--- src/rtl/dm_store_buffer.sv ---
// Posted-write store buffer: DEPTH-entry FIFO between M-stage stores and data memory,
// with per-byte load forwarding. Optional store coalescing via `define STORE_COALESCE_EN.
module dm_store_buffer #(
    parameter int DEPTH = 4,
    parameter int PTR_W = 2
) (
    input  logic        clk,
    input  logic        reset,
    input  logic [31:0] cpu_addr,
    input  logic [31:0] cpu_wdata,
    input  logic [3:0]  cpu_byteen,
    output logic [31:0] cpu_rdata,
    output logic        store_stall,
    output logic [31:0] mem_raddr,
    input  logic [31:0] mem_rdata,
    output logic        mem_wvalid,
    output logic [31:0] mem_waddr,
    output logic [31:0] mem_wdata,
    output logic [3:0]  mem_wbyteen,
    input  logic        mem_wready
);

    logic [29:0]      ent_waddr  [DEPTH];
    logic [31:0]      ent_data   [DEPTH];
    logic [3:0]       ent_byteen [DEPTH];

    logic [PTR_W-1:0] head;
    logic [PTR_W-1:0] tail;
    logic [PTR_W:0]   count;

    logic             store;
    logic             full;
    logic             enq;
    logic             deq;
    logic             coalesce_hit;
    logic [PTR_W-1:0] fwd_idx;
    logic [31:0]      fwd_rdata;
    logic             addr_lsb_unused;

    function automatic logic [31:0] merge_bytes(input logic [31:0] old_w,
                                                input logic [31:0] new_w,
                                                input logic [3:0]  be);
        logic [31:0] res;
        res = old_w;
        for (int b = 0; b < 4; b++) begin
            if (be[b]) res[8*b +: 8] = new_w[8*b +: 8];
        end
        return res;
    endfunction

    assign store = |cpu_byteen;
    assign full  = (count == (PTR_W+1)'(DEPTH));

`ifdef STORE_COALESCE_EN
    logic [PTR_W-1:0] tail_prev;
    assign tail_prev = tail - PTR_W'(1);
    // count>=2 guarantees the youngest entry is never the head being handed to memory.
    assign coalesce_hit = store && (count >= (PTR_W+1)'(2)) &&
                          (ent_waddr[tail_prev] == cpu_addr[31:2]);
`else
    assign coalesce_hit = 1'b0;
`endif

    // Stall looks only at the registered count, never at mem_wready.
    assign store_stall = store && full && !coalesce_hit;
    assign enq         = store && !full && !coalesce_hit;
    assign deq         = mem_wvalid && mem_wready;

    assign mem_wvalid  = (count != '0);
    assign mem_waddr   = {ent_waddr[head], 2'b00};
    assign mem_wdata   = ent_data[head];
    assign mem_wbyteen = ent_byteen[head];

    always_ff @(posedge clk or negedge reset) begin
        if (!reset) begin
            head  <= '0;
            tail  <= '0;
            count <= '0;
        end else begin
            if (enq) tail <= tail + PTR_W'(1);
            if (deq) head <= head + PTR_W'(1);
            case ({enq, deq})
                2'b10:   count <= count + (PTR_W+1)'(1);
                2'b01:   count <= count - (PTR_W+1)'(1);
                default: count <= count;
            endcase
        end
    end

    // Entry payload carries no reset; validity is defined solely by head/count.
    always_ff @(posedge clk) begin
        if (enq) begin
            ent_waddr[tail]  <= cpu_addr[31:2];
            ent_data[tail]   <= cpu_wdata;
            ent_byteen[tail] <= cpu_byteen;
        end
`ifdef STORE_COALESCE_EN
        if (coalesce_hit) begin
            ent_data[tail_prev]   <= merge_bytes(ent_data[tail_prev], cpu_wdata, cpu_byteen);
            ent_byteen[tail_prev] <= ent_byteen[tail_prev] | cpu_byteen;
        end
`endif
    end

    // Walk oldest to youngest so the youngest matching byte overrides earlier ones.
    always_comb begin
        fwd_rdata = mem_rdata;
        fwd_idx   = '0;
        for (int i = 0; i < DEPTH; i++) begin
            fwd_idx = head + PTR_W'(i);
            if (((PTR_W+1)'(i) < count) && (ent_waddr[fwd_idx] == cpu_addr[31:2]))
                fwd_rdata = merge_bytes(fwd_rdata, ent_data[fwd_idx], ent_byteen[fwd_idx]);
        end
    end

    assign cpu_rdata       = fwd_rdata;
    assign mem_raddr       = {cpu_addr[31:2], 2'b00};
    assign addr_lsb_unused = ^cpu_addr[1:0];

endmodule
--- config.mk ---
export PLATFORM = asap7
export DESIGN_NAME = dm_store_buffer
export DESIGN_NICKNAME = d
export VERILOG_FILES = /design/src/rtl/dm_store_buffer.sv
export SDC_FILE = /design/constraint.sdc
export NUM_CORES = 1
export LEC_CHECK = 0
export BUFFER_PORTS_ARGS = -buffer_cell BUFx4_ASAP7_75t_R
export CORE_UTILIZATION = 30
export CORNER = WC
export DETAILED_ROUTE_END_ITERATION = 12
export PLACE_DENSITY = 0.46
export RECOVER_POWER = 25
export SYNTH_ARGS = -nofsm -noshare
export SYNTH_HDL_FRONTEND = slang
export SYNTH_SLANG_ARGS = --single-unit
--- constraint.sdc ---
# times in ps, capacitances in fF
create_clock -name clk -period 1092 [get_ports clk]
set_clock_uncertainty 20 [all_clocks]
set_input_delay 54.6 -clock clk [delete_from_list [all_inputs] [get_ports clk]]
set_output_delay 54.6 -clock clk [all_outputs]
set_load 1 [all_outputs]
==> run_results.csv, run 1 <==
group,metric,value,unit
outcome,status,"complete, but fails checks",
outcome,violations,"slew limit",
power,ir_worst_vdd,2430,uV
grt,overflow,0,
place,dp_hpwl,7720,um
routing,postRouteAntennaNets,0,
logic_synthesis,synthTopCellsByArea,"DFFHQNx1 (23%), AO21x1 (13%), NOR2x1 (8.0%)",
sta,slew_viol_final,81,
routing,drtPass1Iterations,4,
routing,num_vias,28100,
clock_tree,clockRootBuffer,"BUFx8",
logic_synthesis,synth-seq-cells,271,
place,dpl_cell_area,352,um^2
grt,grt_usage,9.55,%
clock_tree,cts_tree,"built",
setup_path,cp_cell_sequence,"BUFx6f -> BUFx16f -> AND2x2 -> AO21x1 -> AO32x1 -> OR4x1 -> OR5x1 -> OR5x2 -> BUFx2 -> OR3x1 -> OA31x2 -> OA21x2 -> BUFx4",
layout,drive_gt1_share,40.7,%
clock_tree,cts-htree-levels,1,
floorplanning,io_pins,237,
logic_synthesis,synthCells,2896,
routing,finalWirelength,10600,um
routing,wire_per_inst,3.07,um
grt,grt_max_degree,105,
power,pwr_density_cell,6940,nW/um^2
setup_path,cp_max_fo,30,
sta,tns,0,ps
sta,fmax,925,MHz
power,p_leak,4.23,uW
layout,final_util,34.2,%
grt,grt_pass1_vias,24100,
clock_tree,clock_latency,134,ps
place,place_inst,3206,
routing,drc,0,
logic_synthesis,synth_top_cell_area_share,23.0,%
floorplanning,die_w,35.4,um
place,globalplace.congestion,0.647,
logic_synthesis,synth.avg_cell_area,0.116,um^2
sta,period_share,99.0,%
run,drv_cap,0,
sta,setup_viol,0,
layout,final_area,379,um^2
floorplanning,fp.dieH,35.4,um
logic_synthesis,async_flop_share,2.58,%
floorplanning,core_area,1110,um^2
logic_synthesis,ys_warn_count,1,
power,pwr-share-seq,22.5,%
place,numPortBuffers,230,
logic_synthesis,ys_seq_area_share,23.8,%
sta,final.min_clock_period,1082,ps
routing,drt-vias-per-instance,8.13,
clock_tree,clk_path_buf_depth,3,
sta,hold_viol,0,
sta,maxSlewHeadroom,-100,%
setup_path,worstPathArrival,1007,ps
clock_tree,clkTransAtPathRegs,24,ps
floorplanning,row_count,123,
layout,seqCellArea,79.6,um^2
power,pwr-share-clk,7.0,%
logic_synthesis,synth_area,335,um^2
setup_path,crit_path_top_delay_cell,"OR5x2",
floorplanning,die_area,1250,um^2
power,combPwrFrac,70.5,%
setup_path,startpoint_type,"flop",
layout,fin_cells,3460,
grt,grt_pass1_wl,15000,um
sta,tightest_slew,641,ps
logic_synthesis,yosysUniqueCellTypes,41,
clock_tree,cts_sinks,271,
setup_path,path_class,"flop to output port",
layout,diodes,0,
power,p_sw_share,43.6,%
power,switchingPower,1140,uW
worst_hold_path,hp-class,"primary input to flop",
logic_synthesis,synth_top_flop_cell,"DFFHQNx1",
setup_path,required,1017,ps
setup_path,max_stage_delay,112,ps
clock_tree,cts-buffers-inserted,19,
layout,fillers,5436,
logic_synthesis,synth_top_area_cell,"DFFHQNx1",
floorplanning,initial_core_util,30.2,%
layout,nets,3245,
setup_path,end_kind,"output port",
layout,area_delta_synth_final,13.1,%
layout,multi_input_area,227,um^2
power,p_int,1480,uW
routing,drt-initial-drc-count,631,
logic make-up after synthesis:
| group | share of synthesized area [%] |
|---|---|
| xor gates and xnor gates | 3.40 |
| and+or+nand+nor | 28.0 |
| DFF | 23.8 |
| other | 0.0261 |
| AOI/OAI and AO/OA | 36.2 |
| buffers and inverters | 8.62 |
power by group through the flow:
stage               registers, uW  clock network (uW)  logic [uW]
global placement              599                   0        1770
CTS                           591                 189        1810
finish                        591                 185        1850
floorplan                     579                   0        1470
global route                  601                 197        1930
detailed placement            599                   0        1780
state kept, by name (all words and copies together) (netlist names):
signal / flops
tail: 2
count: 3
ent_data: 128
head: 2
ent_waddr: 120
ent_byteen: 16
worst max-delay path: cells and delay by family (launching register included):
kind | cells | cell delay (ps)
AO/OA/AOI/OAI | 4 | 197
AND/OR/NAND/NOR | 5 | 357
buffers and inverters | 4 | 184
flip-flops | 1 | 111
metal layers:
layer / GRT usage [%] / wire length [um]
M7: 0 / 1
M5: 1.33 / 210
M2: 22.9 / 4420
M3: 19.8 / 5190
M4: 2.11 / 809
M6: 0 / 0
Yosys cell counts, drive strengths merged (16+ instances only):
cell type  count
AO21         494
NOR2         306
BUF          300
AND2         290
DFFHQN       264
NAND2        195
INV          150
OA21         131
OA211        116
AOI21         94
OR5           84
AO32          62
XNOR2         60
AO31          32
OA31          32
OR3           31
OR2           30
AO22          27
OAI21         25
OAI22         25
AND4          21
AO221         21
OR4           18
AND3          16
AOI22         16
per-stage QoR:
step                power, uW  hold WS (ps)  setup slack, ps
floorplan                2050          6.35              305
detailed placement       2380          39.6             83.9
global route             2730       0.00243            -15.8
global placement         2370          39.6             91.7
finish                   2630          5.15             10.5
CTS                      2590         0.201            0.754
timing repair:
action / in CTS / in global routing
pin swaps: 1 / 14
gates resized for setup: 29 / 62
endpoints found under the setup margin: 32 / 32
hold endpoints to repair: 274 / 4
setup buffers: 2 / 27
gates cloned: 1 / 9
hold buffers: 182 / 2
cell type report:
type | count | share of cell area, %
clock buffer | 25 | 1.67
clock inverter | 6 | 0.150
inverter | 150 | 1.83
multi-input combinational | 2175 | 59.9
sequential | 271 | 21.0
tap | 308 | 2.37
tie | 11 | 0.127
timing repair buffer | 514 | 12.9
final timing paths:
kind                                     start               to  slack [ps]  cells past startpoint
worst max-delay path                   head[0]     cpu_rdata[1]          10                     13
worst min-delay path              cpu_wdata[1]   ent_data[3][1]           5                      4
worst max register to register        count[1]  ent_data[1][29]         179                      8
worst min register to register  ent_data[3][1]   ent_data[3][1]          86                      2
max in group asynchronous                reset          tail[1]        1002                      6
min in group asynchronous                reset         count[2]          21                      6
layout by cell type (no fill, tap or decap), types with 17 or more instances in the layout:
cell type  netlist  layout
AO22x1          27      27
OR4x1           18      17
AO21x1         494     490
BUFx2          277     241
OA211x2        116     116
OA21x2         131     131
AND2x2         290     288
OAI21x1         25      25
OR5x1           84      78
AO31x2          32      32
BUFx4            0     213
AO32x1          62      62
OR2x2           30      30
OAI22x1         25      25
DFFHQNx1       264     264
AO221x1         21      21
OR3x1           31      29
NOR2x1         306     306
AND4x1          21      21
OA31x2          32      32
INVx1          149     148
XNOR2x2         60      60
AOI21x1         94      94
NAND2x1        191     191
BUFx3           22      17
BUFx6f           1      23
BUFx16f          0      17
(Power assumes the default switching activity.)
==> inputs of run 2 (changes only) <==
Settings changed: CTS_BUF_LIST set to BUFx4_ASAP7_75t_R BUFx8_ASAP7_75t_R.
==> run_results.csv, run 2 (same netlist as run 1, synthesis figures left out) <==
group,metric,value,unit
setup_path,cp_max_fo,74,
power,p_sw_share,43.1,%
floorplanning,die_w,35.4,um
sta,fmax,926,MHz
floorplanning,io_pins,237,
routing,num_vias,28100,
sta,tns,0,ps
clock_tree,cts_tree,"built",
place,place_inst,3206,
outcome,status,"complete, but fails checks",
routing,finalWirelength,10700,um
sta,tightest_slew,638,ps
routing,drc,0,
floorplanning,core_area,1110,um^2
layout,drive_gt1_share,40.6,%
routing,wl_m2,4400,um
power,pwr_density_cell,7010,nW/um^2
grt,grt_pass1_wl,15000,um
layout,reg_top3,"ent_data: 128 flops, ent_waddr: 120 flops, ent_byteen: 16 flops",
power,pwr-share-seq,22.2,%
layout,layout_common_cells,"AO21x1 (490), NOR2x1 (306), AND2x2 (288), DFFHQNx1 (264), BUFx4 (225)",
power,switchingPower,1150,uW
place,numPortBuffers,230,
sta,hold_ws,9.70,ps
grt,grt_busiest_layer,"M2",
clock_tree,cts-buffers-inserted,40,
sta,period_share,98.9,%
layout,final_common_cell,"AO21x1",
layout,regMostFlops,"ent_data",
power,totalPowerFinal,2660,uW
layout,largest_reg_flops,128,
floorplanning,row_count,123,
power,p_leak,4.24,uW
layout,fin_cells,3457,
grt,grt_pass1_vias,24000,
layout,final_util,34.2,%
setup_path,startpoint_type,"flop",
clock_tree,clk_path_buf_depth,3,
layout,diodes,0,
routing,postRouteAntennaNets,0,
power,pwr-share-clk,8.6,%
routing,drt-initial-drc-count,567,
sta,maxSlewHeadroom,-99.4,%
setup_path,required,1017,ps
outcome,violations,"slew limit",
grt,overflow,0,
clock_tree,clkTransAtPathRegs,22,ps
sta,slew_viol_final,81,
setup_path,worstPathArrival,1005,ps
routing,m3WireLength,5170,um
floorplanning,initial_core_util,30.2,%
layout,area_delta_synth_final,13.3,%
power,combPwrFrac,69.1,%
place,dp_hpwl,7720,um
layout,nets,3224,
setup_path,end_kind,"output port",
sta,final.min_clock_period,1080,ps
sta,hold_viol,0,
grt,grt_util_m2,22.8,%
clock_tree,cts-htree-levels,2,
routing,wl_m4,836,um
grt,grt_use_m4,2.22,%
floorplanning,die_area,1250,um^2
worst_hold_path,hp-class,"primary input to flop",
grt,use_m3,19.8,%
clock_tree,cts_sinks,271,
floorplanning,fp.dieH,35.4,um
clock_tree,clock_latency,130,ps
routing,wire_per_inst,3.09,um
clock_tree,clockRootBuffer,"BUFx8",
run,drv_cap,0,
power,p_int,1510,uW
place,globalplace.congestion,0.647,
power,ir_worst_vdd,2360,uV
routing,drtPass1Iterations,4,
grt,grt_usage,9.64,%
setup_path,path_class,"flop to output port",
grt,grt_max_degree,105,
routing,drt-vias-per-instance,8.12,
sta,setup_viol,0,
==> run 2: cell types whose count changed in the layout (fill, tap and decap cells not counted), moves of 3 or more <==
| cell | delta |
|---|---|
| BUFx2 | -46 |
| BUFx8 | +46 |
| BUFx16f | -16 |
| BUFx4 | +12 |
| INVx2 | +4 |
| BUFx4f | -3 |
==> run 2: final timing paths <==
check	startpoint	slack, ps	cells past startpoint	end
setup / recovery	head[0]	12	14	cpu_rdata[27]
hold / removal	mem_wready	10	4	head[1]
setup reg to reg	count[1]	203	7	ent_waddr[1][1]
hold reg to reg	ent_data[3][1]	87	2	ent_data[3][1]
max in group asynchronous	reset	999	6	head[0]
min in group asynchronous	reset	25	6	count[2]
==> run 2: critical path: stages, from the launching register on <==
cell	delay (ps)
DFFASRHQNx1	111
BUFx6f	50
CKINVDCx11	41
BUFx12f	54
AO21x1	50
NOR3x1	42
OR5x1	66
OR5x1	77
OR5x2	83
BUFx12f	37
BUFx12f	41
OR5x1	68
OA31x2	45
OA21x2	27
BUFx4	40
==> run 2: repair_timing <==
item | CTS | global route
endpoints found under the hold margin | 274 | 6
resized for setup | 28 | 63
pin swaps | 1 | 11
setup buffers | 2 | 24
endpoints found under the setup margin | 32 | 32
cloned | 1 | 9
hold buffers | 141 | 4
==> run 2: metal layers <==
layer  part of all wire, %  vias to the layer above
M1                       -                    10600
M2                      41                    15700
M3                      48                     1484
M4                     7.8                      211
M5                     2.4                        2
M6                  0.0094                        0
M7                       0                        -
==> run 2: power by group through the flow <==
stage	Sequential (uW)	Combinational [uW]	Clock, uW
final	591	1840	229
after global routing	601	1920	244
after CTS	591	1800	234
after detailed placement	599	1780	0
after global placement	599	1770	0
after floorplan	579	1470	0
==> run 2: metrics by stage <==
stage,instance area [um^2],setup WS (ps)
after floorplan,335,305
after global placement,352,91.7
after detailed placement,352,83.9
after CTS,374,3.03
after global routing,379,-19.5
final,379,12.2
==> run 2: cell type report <==
class	instances	area (um^2)
clock buffer	61	9.80
clock inverter	9	0.700
fill	5451	729
inverter	150	6.94
multi-input combinational	2175	227
sequential	271	79.6
tap	308	8.98
tie	11	0.481
timing repair buffer	472	45.9
==> inputs of run 3 (changes only) <==
Settings changed: PLACE_DENSITY 0.46 to 0.48, RECOVER_POWER 25 to not set.
Clock period 1092 ps to 980 ps, I/O delays scaled along.
==> run_results.csv, run 3 (same netlist as run 1, synthesis figures left out) <==
group,metric,value,unit
floorplanning,io_pins,237,
sta,fmax,953,MHz
grt,grt_pass1_wl,15500,um
layout,fillers,5324,
sta,maxSlewHeadroom,19.0,%
layout,multi_input_area,227,um^2
grt,grt_util_m2,23.3,%
routing,finalWirelength,10800,um
clock_tree,cts-buffers-inserted,39,
clock_tree,clk_path_buf_depth,3,
routing,drc,0,
place,dp_hpwl,7730,um
clock_tree,clkTransAtPathRegs,22,ps
power,p_leak,4.40,uW
layout,final_util,35.0,%
layout,largest_reg_flops,128,
layout,drive_gt1_share,42.3,%
outcome,status,"complete, but fails checks",
setup_path,cp_max_fo,7,
setup_path,worstPathArrival,980,ps
floorplanning,fp.dieH,35.4,um
layout,nets,3298,
routing,drtPass1Iterations,4,
clock_tree,clock_latency,126,ps
worst_hold_path,hp-class,"primary input to flop",
place,globalplace.congestion,0.631,
place,numPortBuffers,230,
layout,regMostFlops,"ent_data",
setup_path,path_class,"flop to output port",
clock_tree,cts-htree-levels,2,
sta,tns,-1839,ps
place,place_inst,3229,
power,pwr_density_cell,7770,nW/um^2
sta,tightest_slew,259,ps
outcome,violations,"setup timing",
grt,grt_max_degree,107,
floorplanning,die_area,1250,um^2
routing,num_vias,28500,
clock_tree,clockRootBuffer,"BUFx8",
power,combPwrFrac,70.1,%
place,pre_cts_slack,26.8,ps
layout,reg_top3,"ent_data: 128 flops, ent_waddr: 120 flops, ent_byteen: 16 flops",
routing,drt-vias-per-instance,8.08,
grt,overflow,0,
setup_path,startpoint_type,"flop",
layout,diodes,0,
grt,grt_usage,9.93,%
power,p_int,1710,uW
sta,period_share,107,%
run,drv_cap,0,
power,switchingPower,1290,uW
clock_tree,cts_sinks,271,
routing,drt-initial-drc-count,831,
sta,setup_ws,-69.2,ps
power,p_sw_share,43.0,%
layout,layout_common_cells,"AO21x1 (481), NOR2x1 (306), AND2x2 (286), DFFHQNx1 (264), BUFx2 (232)",
sta,setup_viol,32,
routing,wire_per_inst,3.07,um
layout,final_common_cell,"AO21x1",
floorplanning,initial_core_util,30.2,%
layout,fin_cells,3526,
layout,seqCellArea,79.6,um^2
routing,postRouteAntennaNets,0,
power,pwr-share-seq,21.9,%
floorplanning,die_w,35.4,um
clock_tree,cts_tree,"built",
floorplanning,row_count,123,
grt,use_m3,20.2,%
sta,hold_viol,0,
grt,grt_use_m4,2.63,%
setup_path,required,911,ps
sta,slew_viol_final,0,
floorplanning,core_area,1110,um^2
sta,final.min_clock_period,1049,ps
setup_path,end_kind,"output port",
grt,grt_pass1_vias,25200,
layout,area_delta_synth_final,15.7,%
sta,rsz0062_at_grt,"true",
power,pwr-share-clk,8.0,%
grt,grt_busiest_layer,"M2",
power,ir_worst_vdd,2640,uV
==> run 3: changes by cell type in the layout (fill, tap and decap cells not counted), sizes merged <==
cell | before | now
OR3 | 33 | 35
INV | 158 | 160
BUF | 533 | 599
CKINVDC | 1 | 0
==> run 3: what timing repair did <==
item / 4_1_cts / 5_1_grt
hold buffers: 174 / 3
pin swaps: 38 / 67
setup endpoints to repair: 32 / 32
resized for setup: 142 / 52
cloned: 14 / 2
setup buffers: 30 / 10
endpoints found under the hold margin: 274 / 4
==> run 3: layout make-up <==
class	instances	share of cell area (%)
repair inverters	2	0.0452
inverters	150	1.75
tie cells	11	0.124
flip-flops and latches	271	20.6
clock inverters	8	0.169
multi-input cells	2177	58.7
clock buffers	56	2.32
well taps	308	2.32
repair buffers	543	14.1
==> run 3: per-layer routing <==
layer | up-vias | routed length, um | part of all wire [%]
M1 | 10800 | - | -
M2 | 15800 | 4350 | 40
M3 | 1727 | 5180 | 48
M4 | 227 | 995 | 9.2
M5 | 0 | 298 | 2.8
M6 | 0 | 0 | 0
M7 | - | 0 | 0
==> run 3: path summary, 6_finish.rpt <==
kind	startpoint	end	slack, ps	depth (start not counted)
max	head[0]	cpu_rdata[30]	-69	15
min	cpu_wdata[1]	ent_data[1][1]	9	4
max reg2reg	count[1]	ent_data[0][20]	380	7
min reg2reg	ent_data[3][17]	ent_data[3][17]	88	2
max in group asynchronous	reset	head[1]	894	6
min in group asynchronous	reset	tail[1]	23	6
==> run 3: critical path: stages (launching register included) <==
cell and delay (ps):
DFFASRHQNx1 104, BUFx6f 45, BUFx12f 33, BUFx6f 32
AND2x4 35, AO21x1 37, AO32x1 52, OR5x1 72
OR5x1 77, OR5x2 83, BUFx12f 36, BUFx12f 40
OR5x1 68, OA31x2 45, OA21x2 28, BUFx4 40
==> run 3: power groups by stage <==
stage                     sequential [uW]  combinational [uW]  clock, uW
after floorplan                       645                1640          0
after global placement                665                1980          0
after detailed placement              666                1990          0
after CTS                             659                2080        246
after global routing                  668                2200        256
final                                 658                2110        241
==> run 3: metrics by stage <==
step	hold slack (ps)	instance area, um^2	power (uW)
finish	9.24	387	3010
global route	0.651	387	3120
CTS	0.134	385	2990
detailed placement	34.2	354	2660
global placement	34.1	354	2650
floorplan	0.752	335	2280
